This design was run with a modified .lib file in place of the original IHP SG13G2 PDK's. Gate delays, capacitances and power were changed (see the excerpt below), so these are not the results of the original IHP SG13G2. The PDK's .lef, .gds and wire RC files are unchanged.

$ cat config.mk
export PLATFORM = ihp-sg13g2
export DESIGN_NAME = mv_scale_sched
export DESIGN_NICKNAME = d
export VERILOG_FILES = /design/src/rtl/mv_scale_sched.sv
export SDC_FILE = /design/constraint.sdc
export NUM_CORES = 1
export LEC_CHECK = 0
export BUFFER_PORTS_ARGS = -buffer_cell sg13g2_buf_2
export CAP_MARGIN = 15
export CORE_MARGIN = 18
export CORE_UTILIZATION = 45
export DETAILED_ROUTE_END_ITERATION = 8
export LIB_FILES = /design/modified/sg13g2_stdcell_typ_1p20V_25C.lib
export PLACE_DENSITY = 0.76
export SYNTH_ARGS = -nofsm -noshare
export SYNTH_HDL_FRONTEND = slang
export SYNTH_SLANG_ARGS = --single-unit
$ cat constraint.sdc
create_clock -name clk -period 2.09 [get_ports clk]
set_clock_uncertainty 0.1 [all_clocks]
set_input_delay 0.1045 -clock clk [delete_from_list [all_inputs] [get_ports clk]]
set_output_delay 0.1045 -clock clk [all_outputs]
set_load 0.005 [all_outputs]
$ cat src/rtl/mv_scale_sched.sv
// Round-robin scheduler that shares one MV scale unit between NUM_REQ requesters.
// Latches the granted operands, pulses the unit's start, and returns tagged responses.

module mv_scale_sched #(
   parameter int unsigned NUM_REQ = 3,
   parameter int unsigned ID_W    = 2,
   parameter int unsigned TIMEOUT = 16,
   localparam int unsigned MV_W   = 15
) (
   input  logic                      clk,
   input  logic                      rst_n,
   input  logic                      flush,
   input  logic [NUM_REQ-1:0]        req_valid,
   output logic [NUM_REQ-1:0]        req_ack,
   input  logic [NUM_REQ*MV_W-1:0]   req_poc_diff1,
   input  logic [NUM_REQ*MV_W-1:0]   req_poc_diff2,
   input  logic [NUM_REQ*MV_W-1:0]   req_mv0,
   input  logic [NUM_REQ*MV_W-1:0]   req_mv1,
   output logic                      rsp_valid,
   output logic [ID_W-1:0]           rsp_id,
   output logic [MV_W-1:0]           rsp_mv0,
   output logic [MV_W-1:0]           rsp_mv1,
   output logic                      rsp_err,
   output logic                      busy,
   output logic                      scale_start,
   output logic [MV_W-1:0]           scale_poc_diff1,
   output logic [MV_W-1:0]           scale_poc_diff2,
   output logic [MV_W-1:0]           scale_mv0,
   output logic [MV_W-1:0]           scale_mv1,
   input  logic [MV_W-1:0]           scale_mv0_scaled,
   input  logic [MV_W-1:0]           scale_mv1_scaled,
   input  logic                      scale_done
);

   localparam int unsigned PTR_W = (NUM_REQ > 1) ? $clog2(NUM_REQ) : 1;
   localparam int unsigned CNT_W = (TIMEOUT > 1) ? $clog2(TIMEOUT) : 1;

   typedef enum logic [1:0] {IDLE = 2'd0, START = 2'd1, WAIT = 2'd2, RESP = 2'd3} state_e;

   state_e            state_q, state_d;
   logic [PTR_W-1:0]  ptr_q, ptr_d;
   logic [CNT_W-1:0]  cnt_q, cnt_d;
   logic [ID_W-1:0]   op_id_q, op_id_d;
   logic [MV_W-1:0]   op_td_q, op_td_d, op_tb_q, op_tb_d;
   logic [MV_W-1:0]   op_mv0_q, op_mv0_d, op_mv1_q, op_mv1_d;
   logic [ID_W-1:0]   rsp_id_q, rsp_id_d;
   logic [MV_W-1:0]   rsp_mv0_q, rsp_mv0_d, rsp_mv1_q, rsp_mv1_d;
   logic              rsp_err_q, rsp_err_d;

   logic [MV_W-1:0]   td_a  [NUM_REQ];
   logic [MV_W-1:0]   tb_a  [NUM_REQ];
   logic [MV_W-1:0]   mv0_a [NUM_REQ];
   logic [MV_W-1:0]   mv1_a [NUM_REQ];
   logic [PTR_W-1:0]  arb_idx, gnt_idx;
   logic              gnt_vld, bypass, timeout;

   // Unpack the flat per-requester operand buses
   always_comb begin
      for (int unsigned i = 0; i < NUM_REQ; i++) begin
         td_a[i]  = req_poc_diff1[i*MV_W +: MV_W];
         tb_a[i]  = req_poc_diff2[i*MV_W +: MV_W];
         mv0_a[i] = req_mv0[i*MV_W +: MV_W];
         mv1_a[i] = req_mv1[i*MV_W +: MV_W];
      end
   end

   // First requesting index at or after the pointer, wrapping
   always_comb begin
      gnt_vld = 1'b0;
      gnt_idx = '0;
      arb_idx = '0;
      for (int unsigned k = 0; k < NUM_REQ; k++) begin
         arb_idx = PTR_W'((32'(ptr_q) + k) % NUM_REQ);
         if (!gnt_vld && req_valid[arb_idx]) begin
            gnt_vld = 1'b1;
            gnt_idx = arb_idx;
         end
      end
   end

   assign bypass  = (td_a[gnt_idx] == tb_a[gnt_idx]) || (td_a[gnt_idx] == '0);
   assign timeout = (cnt_q == CNT_W'(TIMEOUT - 1));

   always_ff @(posedge clk or negedge rst_n) begin
      if (!rst_n) state_q <= IDLE;
      else        state_q <= state_d;
   end

   always_comb begin : next_state
      state_d = state_q;
      if (flush) begin
         state_d = IDLE;
      end else begin
         case (state_q)
            IDLE:    if (gnt_vld) state_d = bypass ? RESP : START;
            START:   state_d = WAIT;
            WAIT:    if (scale_done || timeout) state_d = RESP;
            RESP:    state_d = IDLE;
            default: state_d = IDLE;
         endcase
      end
   end

   always_comb begin : outputs
      req_ack     = '0;
      scale_start = 1'b0;
      busy        = 1'b0;
      rsp_valid   = 1'b0;
      case (state_q)
         IDLE:    if (rst_n && !flush && gnt_vld) req_ack[gnt_idx] = 1'b1;
         START: begin
            scale_start = 1'b1;
            busy        = 1'b1;
         end
         WAIT:    busy = 1'b1;
         RESP: begin
            busy      = 1'b1;
            rsp_valid = !flush;
         end
         default: ;
      endcase
   end

   // Operand latch, pointer, WAIT counter and held response fields
   always_comb begin : datapath
      ptr_d     = ptr_q;
      cnt_d     = cnt_q;
      op_id_d   = op_id_q;
      op_td_d   = op_td_q;
      op_tb_d   = op_tb_q;
      op_mv0_d  = op_mv0_q;
      op_mv1_d  = op_mv1_q;
      rsp_id_d  = rsp_id_q;
      rsp_mv0_d = rsp_mv0_q;
      rsp_mv1_d = rsp_mv1_q;
      rsp_err_d = rsp_err_q;
      if (flush) begin
         cnt_d = '0;
      end else begin
         case (state_q)
            IDLE: if (gnt_vld) begin
               ptr_d    = (gnt_idx == PTR_W'(NUM_REQ - 1)) ? '0 : gnt_idx + 1'b1;
               op_id_d  = ID_W'(gnt_idx);
               op_td_d  = td_a[gnt_idx];
               op_tb_d  = tb_a[gnt_idx];
               op_mv0_d = mv0_a[gnt_idx];
               op_mv1_d = mv1_a[gnt_idx];
               if (bypass) begin
                  rsp_id_d  = ID_W'(gnt_idx);
                  rsp_mv0_d = mv0_a[gnt_idx];
                  rsp_mv1_d = mv1_a[gnt_idx];
                  rsp_err_d = 1'b0;
               end
            end
            START: cnt_d = '0;
            WAIT: begin
               cnt_d = cnt_q + 1'b1;
               if (scale_done) begin
                  rsp_id_d  = op_id_q;
                  rsp_mv0_d = scale_mv0_scaled;
                  rsp_mv1_d = scale_mv1_scaled;
                  rsp_err_d = 1'b0;
               end else if (timeout) begin
                  rsp_id_d  = op_id_q;
                  rsp_mv0_d = op_mv0_q;
                  rsp_mv1_d = op_mv1_q;
                  rsp_err_d = 1'b1;
               end
            end
            default: ;
         endcase
      end
   end

   always_ff @(posedge clk or negedge rst_n) begin
      if (!rst_n) begin
         ptr_q     <= '0;
         cnt_q     <= '0;
         op_id_q   <= '0;
         op_td_q   <= '0;
         op_tb_q   <= '0;
         op_mv0_q  <= '0;
         op_mv1_q  <= '0;
         rsp_id_q  <= '0;
         rsp_mv0_q <= '0;
         rsp_mv1_q <= '0;
         rsp_err_q <= 1'b0;
      end else begin
         ptr_q     <= ptr_d;
         cnt_q     <= cnt_d;
         op_id_q   <= op_id_d;
         op_td_q   <= op_td_d;
         op_tb_q   <= op_tb_d;
         op_mv0_q  <= op_mv0_d;
         op_mv1_q  <= op_mv1_d;
         rsp_id_q  <= rsp_id_d;
         rsp_mv0_q <= rsp_mv0_d;
         rsp_mv1_q <= rsp_mv1_d;
         rsp_err_q <= rsp_err_d;
      end
   end

   assign scale_poc_diff1 = op_td_q;
   assign scale_poc_diff2 = op_tb_q;
   assign scale_mv0       = op_mv0_q;
   assign scale_mv1       = op_mv1_q;
   assign rsp_id          = rsp_id_q;
   assign rsp_mv0         = rsp_mv0_q;
   assign rsp_mv1         = rsp_mv1_q;
   assign rsp_err         = rsp_err_q;

endmodule

$ cat ihp-sg13g2_excerpts/config.mk
# Excerpt of ihp-sg13g2/config.mk
# The design's config.mk overrides what is set with ?=.
export DONT_USE_CELLS += \
sg13g2_lgcp_1 \
sg13g2_sighold \
sg13g2_slgcp_1 \
sg13g2_dfrbp_2
export MIN_ROUTING_LAYER    ?= Metal2
export MAX_ROUTING_LAYER    ?= Metal5
$ cat ihp-sg13g2_excerpts/tech.lef
# Excerpt of ihp-sg13g2/lef/sg13g2_tech.lef
LAYER Metal2
  TYPE ROUTING ;
  DIRECTION VERTICAL ;
  PITCH 0.48 ;
  WIDTH 0.20 ;
END Metal2
LAYER Metal3
  TYPE ROUTING ;
  DIRECTION HORIZONTAL ;
  PITCH 0.42 ;
  WIDTH 0.20 ;
END Metal3
LAYER Metal4
  TYPE ROUTING ;
  DIRECTION VERTICAL ;
  PITCH 0.48 ;
  WIDTH 0.20 ;
END Metal4
LAYER Metal5
  TYPE ROUTING ;
  DIRECTION HORIZONTAL ;
  PITCH 0.42 ;
  WIDTH 0.20 ;
END Metal5
# Excerpt of ihp-sg13g2/lef/sg13g2_stdcell.lef
SITE CoreSite
  CLASS CORE ;
  SIZE 0.48 BY 3.78 ;
END CoreSite
$ cat ihp-sg13g2_excerpts/setRC.tcl
# Excerpt of ihp-sg13g2/setRC.tcl
# kohm/um and pF/um, for estimates until the routed wires are extracted.
set_layer_rc -layer Metal2 -resistance 2.53519E-03 -capacitance 1.69121E-04
set_layer_rc -layer Metal3 -resistance 1.54329E-03 -capacitance 1.82832E-04
set_layer_rc -layer Metal4 -resistance 6.31424E-04 -capacitance 1.66454E-04
set_layer_rc -layer Metal5 -resistance 6.84051E-04 -capacitance 8.57431E-05
set_wire_rc -signal -resistance 2.07259E-03 -capacitance 1.73072E-04
set_wire_rc -clock -resistance 2.48603E-03 -capacitance 1.44812E-04
$ cat ihp-sg13g2_excerpts/modified/cells.lib
/* modified .lib (not the original values) */
/* Excerpt of the modified library that the flow read. Cells: for some kinds of gate, the type with
   the most instances after synthesis of run 1. It also covers part of the worst setup path after
   layout of run 1. Some of that path's arcs have their delay table, with only the index points near
   the path's slews and loads. Of an arc's conditions, only those that set its delay on the path are
   kept. Further tables are examples, with their first few index points only. Other cells,
   attributes and tables are omitted. */
/* /design/modified/sg13g2_stdcell_typ_1p20V_25C.lib (modified) */
library (sg13g2_stdcell_typ_1p20V_25C) {
  delay_model : table_lookup;
  capacitive_load_unit (1,pf);
  leakage_power_unit : "1pW";
  time_unit : "1ns";
  voltage_unit : "1V";
  nom_voltage : 1.2;
  power_lut_template (POWER_7x7ds1) {
    variable_1 : input_transition_time;
    variable_2 : total_output_net_capacitance;
  }
  lu_table_template (TIMING_DELAY_7x7ds1) {
    variable_1 : input_net_transition;
    variable_2 : total_output_net_capacitance;
  }
  power_lut_template (passive_POWER_7x1ds1) {
    variable_1 : input_transition_time;
  }
  cell (sg13g2_a21oi_1) {
    area : 9.072;
    cell_leakage_power : 209.493;
    pin (Y) {
      direction : "output";
      function : "!((A1*A2)+B1)";
    }
    pin (A1) {
      direction : "input";
      capacitance : 0.00295364;
    }
    pin (A2) {
      direction : "input";
      capacitance : 0.0029885;
    }
    pin (B1) {
      direction : "input";
      capacitance : 0.00282072;
    }
  }
  cell (sg13g2_a22oi_1) {
    area : 10.8486;
    pin (Y) {
      direction : "output";
      function : "!((A1*A2)+(B1*B2))";
      timing () {
        related_pin : "A1";
        timing_sense : negative_unate;
        timing_type : combinational;
        when : "(A2 * B1)";
        cell_rise (TIMING_DELAY_7x7ds1) {
          index_1 ("0.0186, 0.0966");
          index_2 ("0.001, 0.0234");
          values ( \
            "0.0410972, 0.141018", \
            "0.0623413, 0.166331" \
          );
        }
      }
    }
    pin (A1) {
      direction : "input";
      capacitance : 0.00304154;
    }
    pin (A2) {
      direction : "input";
      capacitance : 0.00303378;
    }
    pin (B1) {
      direction : "input";
      capacitance : 0.00297711;
    }
    pin (B2) {
      direction : "input";
      capacitance : 0.00295508;
    }
  }
  cell (sg13g2_and2_1) {
    area : 9.072;
    cell_leakage_power : 224.304;
    pin (X) {
      direction : "output";
      function : "(A*B)";
    }
    pin (A) {
      direction : "input";
      capacitance : 0.00203405;
    }
    pin (B) {
      direction : "input";
      capacitance : 0.0020289;
    }
  }
  cell (sg13g2_and4_2) {
    area : 16.3296;
    pin (X) {
      direction : "output";
      function : "(A*B*C*D)";
      timing () {
        related_pin : "B";
        timing_sense : positive_unate;
        timing_type : combinational;
        cell_rise (TIMING_DELAY_7x7ds1) {
          index_1 ("0.0186, 0.0966, 0.174");
          index_2 ("0.001, 0.0468");
          values ( \
            "0.116886, 0.19152", \
            "0.140081, 0.214666", \
            "0.159793, 0.235223" \
          );
        }
      }
    }
    pin (A) {
      direction : "input";
      capacitance : 0.00189894;
    }
    pin (B) {
      direction : "input";
      capacitance : 0.00199406;
    }
    pin (C) {
      direction : "input";
      capacitance : 0.00199231;
    }
    pin (D) {
      direction : "input";
      capacitance : 0.00199768;
    }
  }
  cell (sg13g2_buf_1) {
    area : 7.2576;
    cell_leakage_power : 233.872;
    pin (X) {
      direction : "output";
      function : "A";
      timing () {
        related_pin : "A";
        timing_sense : positive_unate;
        timing_type : combinational;
        cell_rise (TIMING_DELAY_7x7ds1) {
          index_1 ("0.0186, 0.0966");
          index_2 ("0.001, 0.0234, 0.039");
          values ( \
            "0.0342936, 0.0795673, 0.109635", \
            "0.0572523, 0.102967, 0.133084" \
          );
        }
      }
    }
    pin (A) {
      direction : "input";
      capacitance : 0.00181071;
    }
  }
  cell (sg13g2_dfrbpq_1) {
    area : 48.9888;
    cell_leakage_power : 617.724;
    pin (Q) {
      direction : "output";
      function : "IQ";
    }
    pin (CLK) {
      direction : "input";
      capacitance : 0.00227114;
      internal_power () {
        rise_power (passive_POWER_7x1ds1) {
          index_1 ("0.0186, 0.0966");
          values ( \
            "0.0117096, 0.0113001" \
          );
        }
      }
    }
    pin (D) {
      direction : "input";
      capacitance : 0.00116409;
    }
    pin (RESET_B) {
      direction : "input";
      capacitance : 0.00417106;
    }
    ff (IQ,IQN) {
      clear : "RESET_B'";
      clocked_on : "CLK";
      next_state : "D";
    }
  }
  cell (sg13g2_dfrbpq_2) {
    area : 50.8032;
    pin (Q) {
      direction : "output";
      function : "IQ";
      timing () {
        related_pin : "CLK";
        timing_sense : non_unate;
        timing_type : rising_edge;
        cell_rise (TIMING_DELAY_7x7ds1) {
          index_1 ("0.0186, 0.0966, 0.174");
          index_2 ("0.001, 0.0468");
          values ( \
            "0.192601, 0.275132", \
            "0.235782, 0.318303", \
            "0.265322, 0.347824" \
          );
        }
      }
    }
    pin (CLK) {
      direction : "input";
      capacitance : 0.00227883;
    }
    pin (D) {
      direction : "input";
      capacitance : 0.00116709;
    }
    pin (RESET_B) {
      direction : "input";
      capacitance : 0.00420719;
    }
    ff (IQ,IQN) {
      clear : "RESET_B'";
      clocked_on : "CLK";
      next_state : "D";
    }
  }
  cell (sg13g2_inv_1) {
    area : 5.4432;
    cell_leakage_power : 104.585;
    pin (Y) {
      direction : "output";
      function : "!(A)";
      timing () {
        related_pin : "A";
        timing_sense : negative_unate;
        timing_type : combinational;
        cell_rise (TIMING_DELAY_7x7ds1) {
          index_1 ("0.0186, 0.0966, 0.174");
          index_2 ("0.001, 0.0234, 0.039");
          values ( \
            "0.0154235, 0.0636727, 0.0961028", \
            "0.0298751, 0.0955342, 0.129256", \
            "0.0370945, 0.120773, 0.158428" \
          );
        }
      }
    }
    pin (A) {
      direction : "input";
      capacitance : 0.0026954;
    }
  }
  cell (sg13g2_mux2_1) {
    area : 18.144;
    cell_leakage_power : 256.193;
    pin (X) {
      direction : "output";
      function : "(!S*A0)+(S*A1)";
      timing () {
        related_pin : "S";
        timing_sense : negative_unate;
        timing_type : combinational;
        when : "(A0 * !A1)";
        cell_rise (TIMING_DELAY_7x7ds1) {
          index_1 ("0.0186, 0.0966, 0.174");
          index_2 ("0.001, 0.0234, 0.039");
          values ( \
            "0.0901384, 0.144147, 0.17822", \
            "0.116113, 0.170203, 0.204287", \
            "0.132267, 0.186337, 0.220359" \
          );
        }
      }
      internal_power () {
        related_pin : "S";
        rise_power (POWER_7x7ds1) {
          index_1 ("0.0186, 0.0966");
          index_2 ("0.001, 0.0234, 0.039");
          values ( \
            "0.0136152, 0.0141861, 0.0142273", \
            "0.0134781, 0.0140201, 0.0141077" \
          );
        }
      }
    }
    pin (A0) {
      direction : "input";
      capacitance : 0.00275274;
    }
    pin (A1) {
      direction : "input";
      capacitance : 0.00285576;
    }
    pin (S) {
      direction : "input";
      capacitance : 0.00499981;
    }
  }
  cell (sg13g2_nand2_1) {
    area : 7.2576;
    pin (Y) {
      direction : "output";
      function : "!(A*B)";
      timing () {
        related_pin : "A";
        timing_sense : negative_unate;
        timing_type : combinational;
        cell_fall (TIMING_DELAY_7x7ds1) {
          index_1 ("0.0186, 0.0966");
          index_2 ("0.001, 0.0234");
          values ( \
            "0.0352747, 0.145246", \
            "0.0619295, 0.193751" \
          );
        }
      }
    }
    pin (A) {
      direction : "input";
      capacitance : 0.00323224;
    }
    pin (B) {
      direction : "input";
      capacitance : 0.00333549;
    }
  }
  cell (sg13g2_nand3_1) {
    area : 9.072;
    cell_leakage_power : 89.8003;
    pin (Y) {
      direction : "output";
      function : "!(A*B*C)";
    }
    pin (A) {
      direction : "input";
      capacitance : 0.00322534;
    }
    pin (B) {
      direction : "input";
      capacitance : 0.00337063;
    }
    pin (C) {
      direction : "input";
      capacitance : 0.00333667;
    }
  }
  cell (sg13g2_nor2_1) {
    area : 7.2576;
    cell_leakage_power : 155.067;
    pin (Y) {
      direction : "output";
      function : "!(A+B)";
      internal_power () {
        related_pin : "B";
        rise_power (POWER_7x7ds1) {
          index_1 ("0.0186, 0.0966, 0.174");
          index_2 ("0.001, 0.0234");
          values ( \
            "0.00218997, 0.00259958", \
            "0.00210819, 0.00235125", \
            "0.00225926, 0.00232957" \
          );
        }
      }
    }
    pin (A) {
      direction : "input";
      capacitance : 0.00304068;
    }
    pin (B) {
      direction : "input";
      capacitance : 0.00291906;
    }
  }
  cell (sg13g2_nor3_1) {
    area : 9.072;
    pin (Y) {
      direction : "output";
      function : "!(A+B+C)";
      timing () {
        related_pin : "B";
        timing_sense : negative_unate;
        timing_type : combinational;
        cell_rise (TIMING_DELAY_7x7ds1) {
          index_1 ("0.0186, 0.0966, 0.174");
          index_2 ("0.001, 0.0234");
          values ( \
            "0.0763218, 0.289077", \
            "0.103237, 0.319817", \
            "0.120293, 0.347892" \
          );
        }
      }
    }
    pin (A) {
      direction : "input";
      capacitance : 0.00301098;
    }
    pin (B) {
      direction : "input";
      capacitance : 0.00302226;
    }
    pin (C) {
      direction : "input";
      capacitance : 0.00289876;
    }
  }
  cell (sg13g2_o21ai_1) {
    area : 9.072;
    cell_leakage_power : 281.141;
    pin (Y) {
      direction : "output";
      function : "!((A1+A2)*B1)";
      timing () {
        related_pin : "A1";
        timing_sense : negative_unate;
        timing_type : combinational;
        cell_rise (TIMING_DELAY_7x7ds1) {
          index_1 ("0.0186, 0.0966");
          index_2 ("0.001, 0.0234");
          values ( \
            "0.0802098, 0.268352", \
            "0.114418, 0.307238" \
          );
        }
      }
    }
    pin (A1) {
      direction : "input";
      capacitance : 0.00384357;
    }
    pin (A2) {
      direction : "input";
      capacitance : 0.00380828;
    }
    pin (B1) {
      direction : "input";
      capacitance : 0.00365898;
    }
  }
  cell (sg13g2_or4_1) {
    area : 14.5152;
    cell_leakage_power : 140.243;
    pin (X) {
      direction : "output";
      function : "(A+B+C+D)";
      timing () {
        related_pin : "A";
        timing_sense : positive_unate;
        timing_type : combinational;
        cell_rise (TIMING_DELAY_7x7ds1) {
          index_1 ("0.0186, 0.0966, 0.174");
          index_2 ("0.001, 0.0234, 0.039");
          values ( \
            "0.0655235, 0.133075, 0.175935", \
            "0.107311, 0.174714, 0.217588", \
            "0.136187, 0.204788, 0.247506" \
          );
        }
      }
    }
    pin (A) {
      direction : "input";
      capacitance : 0.00266549;
    }
    pin (B) {
      direction : "input";
      capacitance : 0.00257206;
    }
    pin (C) {
      direction : "input";
      capacitance : 0.00253832;
    }
    pin (D) {
      direction : "input";
      capacitance : 0.00245376;
    }
  }
  cell (sg13g2_xnor2_1) {
    area : 14.5152;
    cell_leakage_power : 317.47;
    pin (Y) {
      direction : "output";
      function : "!(A^B)";
      timing () {
        related_pin : "A";
        timing_sense : positive_unate;
        timing_type : combinational;
        when : "B";
        cell_rise (TIMING_DELAY_7x7ds1) {
          index_1 ("0.0186, 0.0966");
          index_2 ("0.001, 0.0234");
          values ( \
            "0.0466719, 0.0901779", \
            "0.0665024, 0.110639" \
          );
        }
      }
    }
    pin (A) {
      direction : "input";
      capacitance : 0.00550935;
    }
    pin (B) {
      direction : "input";
      capacitance : 0.00498654;
    }
  }
}
The following results are with the modified .lib, not the original.
# --- Cells and area after synthesis of run 1, for the excerpt's cell types ---
synth_cells_by_type:
  columns: ["cell", "count", "area_um2"]
  rows:
  - ["nor2_1", 133, 965.3]
  - ["dfrbpq_1", 102, 4996.9]
  - ["a21oi_1", 94, 852.8]
  - ["mux2_1", 92, 1669.2]
  - ["buf_1", 51, 370.1]
  - ["nor3_1", 43, 390.1]
  - ["a22oi_1", 37, 401.4]
  - ["inv_1", 37, 201.4]
  - ["o21ai_1", 31, 281.2]
  - ["nand3_1", 30, 272.2]
  - ["xnor2_1", 15, 217.7]
  - ["and2_1", 14, 127.0]
  - ["nand2_1", 11, 79.8]
  - ["or4_1", 5, 72.6]
  - ["types not in the excerpt (20)", 114, 1402.5]
  - ["total", 809, 12300.2]

# --- Cell delays on the worst setup path of the routed design of run 1 ---
# With extracted wires. A load is pins plus wire; the timer also models wire resistance, so a delay can differ from the table's value at that load.
layout_launch:
  path_kind: "reg-to-reg"
  launch_clk_at_ns: 0.1759
layout_path_arcs:
  columns: ["cell", "arc", "edge_in_out", "input_wire_delay_ns", "input_transition_ns", "load_pF", "arc_delay_ns", "t_out_ns"]
  rows:
  - ["dfrbpq_2", "CLK to Q", "rise to rise", 0.0000, 0.0185, 0.0253, 0.2360, 0.4119]
  - ["nand2b_2", "A_N to Y", "rise to rise", 0.0004, 0.0722, 0.0121, 0.1307, 0.5430]
  - ["buf_1", "A to X", "rise to rise", 0.0001, 0.0499, 0.0120, 0.0658, 0.6090]
  - ["and4_2", "B to X", "rise to rise", 0.0001, 0.0398, 0.0357, 0.1793, 0.7884]
  - ["buf_2", "A to X", "rise to rise", 0.0005, 0.0807, 0.0377, 0.0977, 0.8866]
  - ["buf_1", "A to X", "rise to rise", 0.0012, 0.0596, 0.0234, 0.0918, 0.9796]
  - ["buf_1", "A to X", "rise to rise", 0.0002, 0.0703, 0.0246, 0.0973, 1.0771]
  - ["a21oi_1", "B1 to Y", "rise to fall", 0.0002, 0.0736, 0.0073, 0.0435, 1.1208]
  - ["a22oi_1", "A1 to Y", "fall to rise", 0.0001, 0.0490, 0.0055, 0.0696, 1.1905]
  - ["buf_2", "A to X", "rise to rise", 0.0001, 0.0725, 0.0162, 0.0726, 1.2631]
  - ["xnor2_1", "A to Y", "rise to rise", 0.0004, 0.0308, 0.0049, 0.0573, 1.3208]
  - ["nand2_1", "A to Y", "rise to fall", 0.0000, 0.0572, 0.0102, 0.0978, 1.4187]
  - ["nor3_1", "B to Y", "fall to rise", 0.0001, 0.0851, 0.0045, 0.1327, 1.5515]
  - ["a22oi_1", "B2 to Y", "rise to fall", 0.0000, 0.1066, 0.0028, 0.0537, 1.6052]
  - ["buf_2", "A to X", "fall to fall", 0.0000, 0.0453, 0.0476, 0.0927, 1.6979]
  - ["buf_1", "A to X", "fall to fall", 0.0022, 0.0570, 0.0376, 0.1078, 1.8080]
  - ["mux2_1", "S to X", "fall to rise", 0.0003, 0.0839, 0.0030, 0.1167, 1.9250]
layout_path_end:
  arrival_ns: 1.9250
  t_required_ns: 2.0314
  slack_ns: 0.1064

The following results are with the modified .lib, not the original.
==> summary.txt, run 1 <==
Outcome
  – Failing checks: fanout limit
  – Status: finished, violations left

Synthesis
  – Most used DFF post-synth: dfrbpq_1
  – Synth cell types: 34
  – Synth area leader: dfrbpq_1
  – Ys Warns: 1
  – Synth Instances: around 800
  – #FFs+latches synth: between 100 and 150
  – Register area share after synthesis: 0.406
  – Commonest cells in the netlist: nor2_1 (133), dfrbpq_1 (102), a21oi_1 (94), mux2_1 (92), buf_1 (51)
  – Synth top area share: 0.406
  – Syn avg cell area: 15.2 sq um
  – Mapped Area: 12300 sq um
  – Syn_nets: roughly 1000
  – Largest cells by area after synthesis: dfrbpq_1 (41%), mux2_1 (14%), nor2_1 (7.8%), a21oi_1 (6.9%), a22oi_1 (3.3%)
  – Top-count cell post-synth: nor2_1

Finish
  – Final nets: between 1000 and 1500
  – Area of the multi-input gates: 6330 sq um
  – Diode count: 0
  – Final Cell Area: 16200 sq um
  – Synth-to-layout area growth: 31.9%
  – Sequential cell area: ~5000 sq um
  – Ratio of cells with drive above 1 in the final layout: 0.302
  – Fillers: 1453

STA
  – Hold Slack: roughly 50 ps
  – Pins over their fanout limit: 1
  – FMAX: 504 MHz
  – Slew Limit Fails: 0
  – Worst slew margin: 0.860
  – Hold Vio Cnt, Final: 0
  – Slew @ Worst Pin: ~350 ps
  – Minimum clock period: between 1500 and 2000 ps
  – Final Setup Violations: 0
  – Final worst setup slack: between 100 and 150 ps
  – Setup TNS: 0 ps
  – Fin crit share: 0.949

Global route
  – GRT overflow: 0
  – GRT Util Overall: 0.113
  – Largest net degree at the start of global routing: 17
  – Vias in the first global route: around 7200
  – Initial antenna violation count: 0
  – Wire length of the first global-routing pass: 51900 um

Power
  – Combinational Power Share: 0.328
  – Seq pwr share: 0.443
  – Switching share of power: 0.218
  – P_int: roughly 7.7 mW
  – Clk pwr share: 0.229
  – Switching power: roughly 2.1 mW
  – PD cells: 604 nW/um^2
  – VDD IR max: ~0.010 V
  – Leakage dissipation: ~1400 nW

Routing
  – DR vias: roughly 7100
  – Post-route DRC: 0
  – Routed len/inst: 30.1 um
  – Vias per cell: approximately 5.9
  – Number of routed nets with antenna violations: 0
  – Drt pass-1 iters: 4
  – Initial drt markers: just under 500
  – Total wire length: 36400 um

Place
  – Worst slack at placement: just under 60 ps
  – Hpwl dp: just over 30000 um
  – Number of port buffers: between 300 and 400
  – Area after DPL: about 15000 sq um
  – RePlAce Congestion: about 0.63

Worst setup path
  – Worst setup EP type: flop
  – Critical Setup Path Class: flop to flop
  – Max FO, Critical Path: 8
  – Worst endpoint required time: a little over 2000 ps
  – Setup crit start kind: flop
  – CP Data Arrival Time: between 1500 and 2000 ps

Clock network
  – Clk buf depth: 2
  – Worst-skew pair later-pin latency: ~180 ps
  – Max H-tree Level: 4
  – CTS clk-pin slew, worst paths: roughly 20 ps
  – CTS tree: done
  – Clk sinks: 102
  – CTS Buf Count: 17
  – Root buffer cell: buf_8

Floorplan
  – Initial core utilization: 0.460
  – Die Height: just over 200 um
  – Rows: 43
  – DIE AREA: about 41000 sq um
  – Die width: ~200 um
  – I/O pin cnt: ~320
  – N_taps: 0
  – Core Box Area: roughly 27000 sq um

Min path
  – Worst hold path type: input pin to async pin

Job
  – Max-Cap Viols: 0
-- power by group through the flow --
| stage | registers [mW] | logic, mW | clock network (mW) |
|---|---|---|---|
| finish | 4.35 | 3.21 | 2.24 |
| global route | 4.42 | 3.46 | 2.32 |
| CTS | 4.35 | 3.19 | 2.26 |
| detailed placement | 4.35 | 3.17 | 0 |
| global placement | 4.34 | 3.13 | 0 |
| floorplan | 4.27 | 1.72 | 0 |
-- state kept, by name, indices dropped and copies added, names as in the netlist --
name	count
rsp_mv1	15
rsp_id	2
scale_mv0	15
scale_poc_diff1	15
rsp_mv0	15
scale_poc_diff2	15
ptr_q	2
state_q	2
rsp_err	1
cnt_q	4
op_id_q	1
scale_mv1	15
-- area by class of cell --
| type | instances | share of cell area |
|---|---|---|
| inverters | 37 | 0.0124 |
| clock buffers | 27 | 0.0518 |
| multi-input cells | 594 | 0.390 |
| repair buffers | 450 | 0.238 |
| flip-flops and latches | 102 | 0.308 |
-- final timing paths --
kind / startpoint / end / slack (ps) / cells after the start
max reg2reg: ptr_q[0] / rsp_mv0[4] / 110 / 16
max in group asynchronous: rst_n / scale_mv0[10] / 1250 / 5
min: rst_n / rsp_mv1[13] / 50 / 1
min reg2reg: rsp_mv0[14] / rsp_mv0[14] / 210 / 1
max: ptr_q[0] / rsp_mv0[4] / 110 / 16
min in group clk: scale_mv0_scaled[3] / rsp_mv0[3] / 90 / 4
-- metrics by stage --
stage               power (mW)   util  std cells
global placement          7.47  0.570       1171
detailed placement        7.52  0.570       1171
CTS                       9.80  0.602       1199
floorplan                 5.99      -        809
finish                    9.80  0.607       1210
global route              10.2  0.607       1210
-- what timing repair did --
item                                    in CTS  in global routing
gates resized for setup                      0                  6
hold endpoints to repair                     4                  0
setup buffers                                0                 11
hold buffers                                 1                  0
endpoints found under the setup margin       0                 31
-- metal layers --
metal	wire length, um	track usage	vias up
Metal5	0	0	-
Metal4	1580	0.00448	0
Metal3	16300	0.182	262
Metal2	18500	0.278	3217
Metal1	-	-	3655
-- worst max-delay path, stage by stage (launching register included) --
cell      delay, ps
dfrbpq_2        240
nand2b_2        130
buf_1            70
and4_2          180
buf_2           100
buf_1            90
buf_1           100
a21oi_1          40
a22oi_1          70
buf_2            70
xnor2_1          60
nand2_1         100
nor3_1          130
a22oi_1          50
buf_2            90
buf_1           110
mux2_1          120
-- layout by cell type (no fill, tap or decap), types with 2 or more instances in the layout --
master      n
buf_2     335
nor2_1    133
nand2_2     2
or3_1       5
a21o_1      7
a221oi_1    2
and2_1     14
nand3b_1    6
buf_16     16
a22oi_1    37
nor4_1      2
buf_1     124
or4_1       5
inv_1      37
nand2b_2    3
xnor2_1    15
nor3_1     43
dfrbpq_1  101
nor2b_1    42
o21ai_1    31
nand4_1     5
nand3_1    30
a21oi_1    94
nor4_2      4
mux2_1     92
nand2b_1    6
nand2_1    10
-- logic make-up (layout without fill, tap and decap cells) --
family,count (synthesis),count (layout),share of synthesized area
buffers and inverters,113,514,0.0813
AOI/OAI and AO/OA,171,171,0.134
DFF,102,102,0.406
and+or+nand+nor,315,315,0.223
xor gates and xnor gates,16,16,0.0189
muxes,92,92,0.136
No activity file was read; power rests on OpenSTA's default activity.
==> run 2: changes to the inputs <==
Settings changed: ABC_AREA set to 1.
The following results are with the modified .lib, not the original.
==> summary.txt, run 2 <==
Finish
  – Commonest non-fill, non-tap cells in the layout: buf_2 (342), nor2_1 (188), a21oi_1 (163), inv_1 (134), dfrbpq_1 (101) (was buf_2 (335), nor2_1 (133), buf_1 (124), dfrbpq_1 (101), a21oi_1 (94))
  – Fin cells: 1303 (was 1210)
  – Diode count: 0 (unchanged)
  – Final Cell Area: 16100 sq um (was 16200 sq um)
  – Commonest non-fill, non-tap cell in the layout: buf_2 (unchanged)
  – Final nets: 1512 (was 1419)
  – Fillers: 1522 (was 1453)
  – Ratio of cells with drive above 1 in the final layout: 0.324 (was 0.302)
  – Synth-to-layout area growth: 33.8% (was 31.9%)

Global route
  – Wire length of the first global-routing pass: 48900 um (was 51900 um)
  – Vias in the first global route: 7098 (was 7185)
  – GRT Util Overall: 0.108 (was 0.113)
  – Initial antenna violation count: 0 (unchanged)
  – Largest net degree at the start of global routing: 17 (unchanged)
  – GRT overflow: 0 (unchanged)

Synthesis
  – Synth Instances: 904 (was 809)
  – Synth cell types: 29 (was 34)
  – Mapped Area: 12000 sq um (was 12300 sq um)
  – Commonest cells in the netlist: nor2_1 (191), a21oi_1 (167), inv_1 (135), dfrbpq_1 (102), buf_1 (43) (was nor2_1 (133), dfrbpq_1 (102), a21oi_1 (94), mux2_1 (92), buf_1 (51))
  – Synth area leader: dfrbpq_1 (unchanged)
  – Most used DFF post-synth: dfrbpq_1 (unchanged)
  – Top-count cell post-synth: nor2_1 (unchanged)
  – Register area share after synthesis: 0.415 (was 0.406)
  – Syn avg cell area: 13.3 sq um (was 15.2 sq um)
  – Ys Warns: 1 (unchanged)
  – Syn_nets: 1121 (was 1026)
  – Largest cells by area after synthesis: dfrbpq_1 (42%), a21oi_1 (13%), nor2_1 (12%), inv_1 (6.1%), a22oi_1 (3.3%) (was dfrbpq_1 (41%), mux2_1 (14%), nor2_1 (7.8%), a21oi_1 (6.9%), a22oi_1 (3.3%))
  – Synth top area share: 0.415 (was 0.406)
  – #FFs+latches synth: 102 (unchanged)

STA
  – Hold Slack: 21.4 ps (was 49.2 ps)
  – Final worst setup slack: 76.8 ps (was 106 ps)
  – Slew @ Worst Pin: 308 ps (was 352 ps)
  – Final Setup Violations: 0 (unchanged)
  – FMAX: 497 MHz (was 504 MHz)
  – Pins over their fanout limit: 1 (unchanged)
  – Minimum clock period: 2010 ps (was 1980 ps)
  – Hold Vio Cnt, Final: 0 (unchanged)
  – Slew Limit Fails: 0 (unchanged)
  – Worst slew margin: 0.877 (was 0.860)
  – Fin crit share: 0.963 (was 0.949)

Floorplan
  – I/O pin cnt: 316 (unchanged)
  – Rows: 43 (unchanged)
  – DIE AREA: 39800 sq um (was 40500 sq um)
  – Core Box Area: 26500 sq um (was 26800 sq um)
  – Die width: 200 um (was 201 um)
  – Die Height: 200 um (was 201 um)
  – Initial core utilization: 0.454 (was 0.460)
  – N_taps: 0 (unchanged)

Routing
  – DR vias: 7130 (was 7134)
  – Drt pass-1 iters: 5 (was 4)
  – Total wire length: 33700 um (was 36400 um)
  – Routed len/inst: 25.9 um (was 30.1 um)
  – Number of routed nets with antenna violations: 0 (unchanged)
  – Post-route DRC: 0 (unchanged)
  – Initial drt markers: 305 (was 482)
  – Vias per cell: 5.47 (was 5.90)

Place
  – DP Cell Count: 1272 (was 1171)
  – Hpwl dp: 28500 um (was 30600 um)
  – Area after DPL: 15100 sq um (was 15300 sq um)
  – Number of port buffers: 315 (unchanged)
  – Worst slack at placement: 34.3 ps (was 57.7 ps)
  – RePlAce Congestion: 0.576 (was 0.627)

Job
  – Max-Cap Viols: 0 (unchanged)

Worst setup path
  – Critical-path cell list: buf_2 -> nor2_1 -> nand2_1 -> and3_2 -> nor2_1 -> nor2b_1 -> inv_1 -> a21oi_2 -> buf_1 -> buf_1 -> buf_1 -> buf_1 -> buf_1 -> nor2_1 -> nor3_1 -> a22oi_1 -> a21oi_1 (was nand2b_2 -> buf_1 -> and4_2 -> buf_2 -> buf_1 -> buf_1 -> a21oi_1 -> a22oi_1 -> buf_2 -> xnor2_1 -> nand2_1 -> nor3_1 -> a22oi_1 -> buf_2 -> buf_1 -> mux2_1)
  – Setup crit start kind: flop (unchanged)
  – Worst R2R End: rsp_mv1[1] (was rsp_mv0[4])
  – Crit path top cell by count: buf_1 (unchanged)
  – Worst r2r src: ptr_q[1] (was ptr_q[0])
  – CP Data Arrival Time: 1950 ps (was 1930 ps)
  – Family with the most delay on the worst path: buffers and inverters (unchanged)
  – Buf+Inv Stages, Crit Path: 7 (unchanged)
  – Worst setup EP type: flop (unchanged)
  – Crit-path max cell delay: 250 ps (was 240 ps)
  – Worst endpoint required time: 2030 ps (about the same)
  – Crit-path slowest cell: nor3_1 (was dfrbpq_2)
  – Reg2reg path depth: 17 (was 16)
  – Worst reg2reg setup slack: 80 ps (was 110 ps)
  – Max FO, Critical Path: 8 (unchanged)
  – Critical Setup Path Class: flop to flop (unchanged)

Clock network
  – Root buffer cell: buf_8 (unchanged)
  – CTS clk-pin slew, worst paths: 20 ps (about the same)
  – CTS Buf Count: 17 (unchanged)
  – Max H-tree Level: 4 (unchanged)
  – Hold_buf cts: 0 (was 1)
  – CTS tree: done (unchanged)
  – Clk sinks: 102 (unchanged)
  – Clk buf depth: 2 (unchanged)
  – Worst-skew pair later-pin latency: 170 ps (was 180 ps)

Power
  – VDD IR max: 0.0120 V (was 0.0102 V)
  – PD cells: 752 nW/um^2 (was 604 nW/um^2)
  – Leakage dissipation: 1380 nW (was 1410 nW)

Min path
  – Hold Crit Endpoint: rsp_err
  – Hold path depth: 4
  – Worst Hold Launch: scale_done
  – Worst hold path type: input pin to flop (was input pin to async pin)

Outcome
  – Failing checks: fanout limit (unchanged)
  – Status: finished, violations left (unchanged)
## run 2: cell count changes in the layout (fill, tap and decap cells not counted), sizes merged, moves of 9 or more
| cell | before | now |
|---|---|---|
| nand2b | 9 | 32 |
| mux2 | 92 | 22 |
| nor2 | 134 | 200 |
| and3 | 1 | 23 |
| nand3 | 30 | 3 |
| a21oi | 94 | 182 |
| buf | 476 | 461 |
| nand2 | 12 | 21 |
| o21ai | 31 | 1 |
| nor2b | 43 | 9 |
| inv | 37 | 139 |
## run 2: logic make-up after synthesis
kind of cell,Yosys count,share of synthesized area
simple gates,345,0.238
compound gates,220,0.178
xor+xnor,14,0.0169
buf+inv,201,0.119
flops,102,0.415
mux,22,0.0332
## run 2: per-stage QoR
stage | utilization | power [mW] | TNS [ps]
after floorplan | - | 7.60 | 0
after global placement | 0.569 | 9.56 | 0
after detailed placement | 0.569 | 9.63 | 0
after CTS | 0.601 | 11.9 | 0
after global routing | 0.607 | 12.8 | -203
final | 0.607 | 12.1 | 0
## run 2: timing repair
item | CTS | global route
gates resized for setup | 0 | 41
setup buffers | 0 | 4
setup endpoints to repair | 0 | 35
## run 2: worst min-delay path: cells and delay by family
family	cells	cell delay, ps
compound gates	1	30
buf+inv	2	70
simple gates	1	50
## run 2: area by class of cell
cell class	instances	area (sq um)	share of cell area
multi-input combinational	601	5700	0.354
sequential	102	5000	0.310
timing repair buffer	434	3790	0.235
inverter	139	784	0.0487
clock buffer	27	840	0.0522
## run 2: worst max path at each step
stage	cells after the start	slack (ps)	start	endpoint
3_5_place_dp	22	30	ptr_q[0]	rsp_mv0[2]
5_1_grt	22	-20	ptr_q[1]	rsp_mv0[2]
2_1_floorplan	19	370	ptr_q[1]	rsp_mv0[10]
3_3_place_gp	23	90	ptr_q[0]	rsp_mv1[0]
6_report	17	80	ptr_q[1]	rsp_mv1[1]
4_1_cts	22	30	ptr_q[0]	rsp_mv0[2]
## run 2: layer usage
| layer | global-route usage | wire (um) |
|---|---|---|
| Metal2 | 0.269 | 17700 |
| Metal4 | 0 | 1200 |
| Metal5 | 0 | 0 |
| Metal3 | 0.172 | 14800 |
## run 2: report_power, final
part	switching, mW	internal [mW]	total (mW)
Combinational	2.83	2.71	5.54
Sequential	0.299	4.05	4.35
Clock	0.495	1.73	2.23
==> run 3: changes to the inputs <==
Settings changed: ABC_AREA 1 to 0, HOLD_SLACK_MARGIN set to 0.12.
The following results are with the modified .lib, not the original.
==> summary.txt, run 3 (synthesized netlist as in run 1, its figures left out) <==
Floorplan
  – Die width: 201 um (was 200 um)
  – Core Box Area: 26800 sq um (was 26500 sq um)
  – N_taps: 0 (unchanged)
  – Die Height: 201 um (was 200 um)
  – Rows: 43 (unchanged)
  – DIE AREA: 40500 sq um (was 39800 sq um)
  – Initial core utilization: 0.460 (was 0.454)
  – I/O pin cnt: 316 (unchanged)

Power
  – Leakage dissipation: 1330 nW (was 1380 nW)
  – PD cells: 576 nW/um^2 (was 752 nW/um^2)
  – VDD IR max: 0.0103 V (was 0.0120 V)
  – Overall Power: 10.1 mW (was 12.1 mW)

Routing
  – Routed wl Metal3: 17100 um (was 14800 um)
  – Drt pass-1 iters: 4 (was 5)
  – Vias per cell: 6.02 (was 5.47)
  – Number of routed nets with antenna violations: 0 (unchanged)
  – Wl on Metal2: 20100 um (was 17700 um)
  – Routed wl Metal4: 2120 um (was 1200 um)
  – Initial drt markers: 536 (was 305)
  – Total wire length: 39300 um (was 33700 um)
  – Post-route DRC: 0 (unchanged)
  – DR vias: 7758 (was 7130)
  – Routed len/inst: 30.5 um (was 25.9 um)

STA
  – Worst slew margin: 0.857 (was 0.877)
  – Slew Limit Fails: 0 (unchanged)
  – Minimum clock period: 1980 ps (was 2010 ps)
  – Fin crit share: 0.949 (was 0.963)
  – Slew @ Worst Pin: 359 ps (was 308 ps)
  – Setup TNS: 0 ps (unchanged)
  – Final worst setup slack: 106 ps (was 76.8 ps)
  – Hold Slack: 128 ps (was 21.4 ps)
  – Pins over their fanout limit: 1 (unchanged)
  – FMAX: 504 MHz (was 497 MHz)
  – Final Setup Violations: 0 (unchanged)
  – Hold Vio Cnt, Final: 0 (unchanged)

Worst setup path
  – Reg2reg path depth: 14 (was 17)
  – Critical Setup Path Class: flop to flop (unchanged)
  – CP Data Arrival Time: 1920 ps (was 1950 ps)
  – Worst reg2reg setup slack: 110 ps (was 80 ps)
  – Setup crit start kind: flop (unchanged)
  – Worst setup EP type: flop (unchanged)
  – Worst endpoint required time: 2030 ps (about the same)
  – Worst r2r src: ptr_q[1] (unchanged)
  – Worst R2R End: rsp_mv0[4] (was rsp_mv1[1])
  – Max FO, Critical Path: 8 (unchanged)

Clock network
  – CTS clk-pin slew, worst paths: 20 ps (about the same)
  – Clk buf depth: 2 (unchanged)
  – CTS Buf Count: 17 (unchanged)
  – Root buffer cell: buf_8 (unchanged)
  – Max H-tree Level: 4 (unchanged)
  – Worst-skew pair later-pin latency: 180 ps (was 170 ps)
  – Clk sinks: 102 (unchanged)
  – CTS tree: done (unchanged)

Finish
  – Diode count: 0 (unchanged)
  – Ratio of cells with drive above 1 in the final layout: 0.287 (was 0.324)
  – Final nets: 1498 (was 1512)
  – Commonest non-fill, non-tap cell in the layout: buf_2 (unchanged)
  – Fin cells: 1289 (was 1303)
  – Synth-to-layout area growth: 42.4% (was 33.8%)
  – Commonest non-fill, non-tap cells in the layout: buf_2 (338), nor2_1 (133), buf_1 (122), dfrbpq_1 (101), a21oi_1 (94) (was buf_2 (342), nor2_1 (188), a21oi_1 (163), inv_1 (134), dfrbpq_1 (101))

Global route
  – Initial antenna violation count: 0 (unchanged)
  – GRT overflow: 0 (unchanged)
  – Vias in the first global route: 7715 (was 7098)
  – Largest net degree at the start of global routing: 17 (unchanged)
  – GRT Util Overall: 0.124 (was 0.108)
  – Wire length of the first global-routing pass: 56800 um (was 48900 um)

Place
  – RePlAce Congestion: 0.627 (was 0.576)
  – Number of port buffers: 315 (unchanged)
  – Worst slack at placement: 57.7 ps (was 34.3 ps)
  – Hpwl dp: 30600 um (was 28500 um)
  – DP Cell Count: 1171 (was 1272)

Min path
  – Worst Hold Launch: req_poc_diff2[34] (was scale_done)
  – Hold path depth: 4 (unchanged)
  – Hold Crit Endpoint: scale_poc_diff2[4] (was rsp_err)
  – Worst hold path type: input pin to flop (unchanged)

Outcome
  – Failing checks: fanout limit (unchanged)
  – Status: finished, violations left (unchanged)

Job
  – Max-Cap Viols: 0 (unchanged)
## run 3: worst max-delay path by stage
stage	start	end
global route	ptr_q[1]	rsp_mv0[4]
floorplan	ptr_q[0]	rsp_mv0[0]
detailed placement	ptr_q[0]	rsp_mv0[10]
global placement	ptr_q[0]	rsp_mv0[11]
CTS	ptr_q[0]	rsp_mv0[10]
finish	ptr_q[1]	rsp_mv0[4]
## run 3: what timing repair did
| item | CTS | global route |
|---|---|---|
| endpoints found under the setup margin | 0 | 32 |
| resized for setup | 0 | 10 |
| hold buffers | 79 | 0 |
| hold endpoints to repair | 70 | 0 |
| setup buffers | 0 | 12 |
## run 3: stage by stage
stage | utilization | area, sq um
after floorplan | - | 12300
after global placement | 0.570 | 15300
after detailed placement | 0.570 | 15300
after CTS | 0.650 | 17400
after global routing | 0.655 | 17500
final | 0.655 | 17500
## run 3: final cells by class
type / instances / area (sq um)
timing repair buffer: 529 / 5150
inverter: 37 / 201
multi-input combinational: 594 / 6330
clock buffer: 27 / 840
sequential: 102 / 5000
fill: 1316 / 9240
## run 3: critical path, cell delays in order (launching register included)
cell and delay, ps:
dfrbpq_1 250, nand3b_1 170, buf_1 120, buf_1 100, and2_1 70, a21oi_1 70, a22oi_1 80, nor4_2 170
nand3_1 130, o21ai_1 120, buf_1 70, a22oi_1 50, buf_2 90, buf_1 110, mux2_1 120
## run 3: power by group
part	switching, mW	internal (mW)	total (mW)
clock network	0.517	1.73	2.25
registers	0.350	4.00	4.35
logic	1.34	2.15	3.49
## run 3: metal layers
layer,track usage,part of all wire
Metal5,0,0.00038
Metal2,0.311,0.51
Metal4,0.00634,0.054
Metal3,0.190,0.44
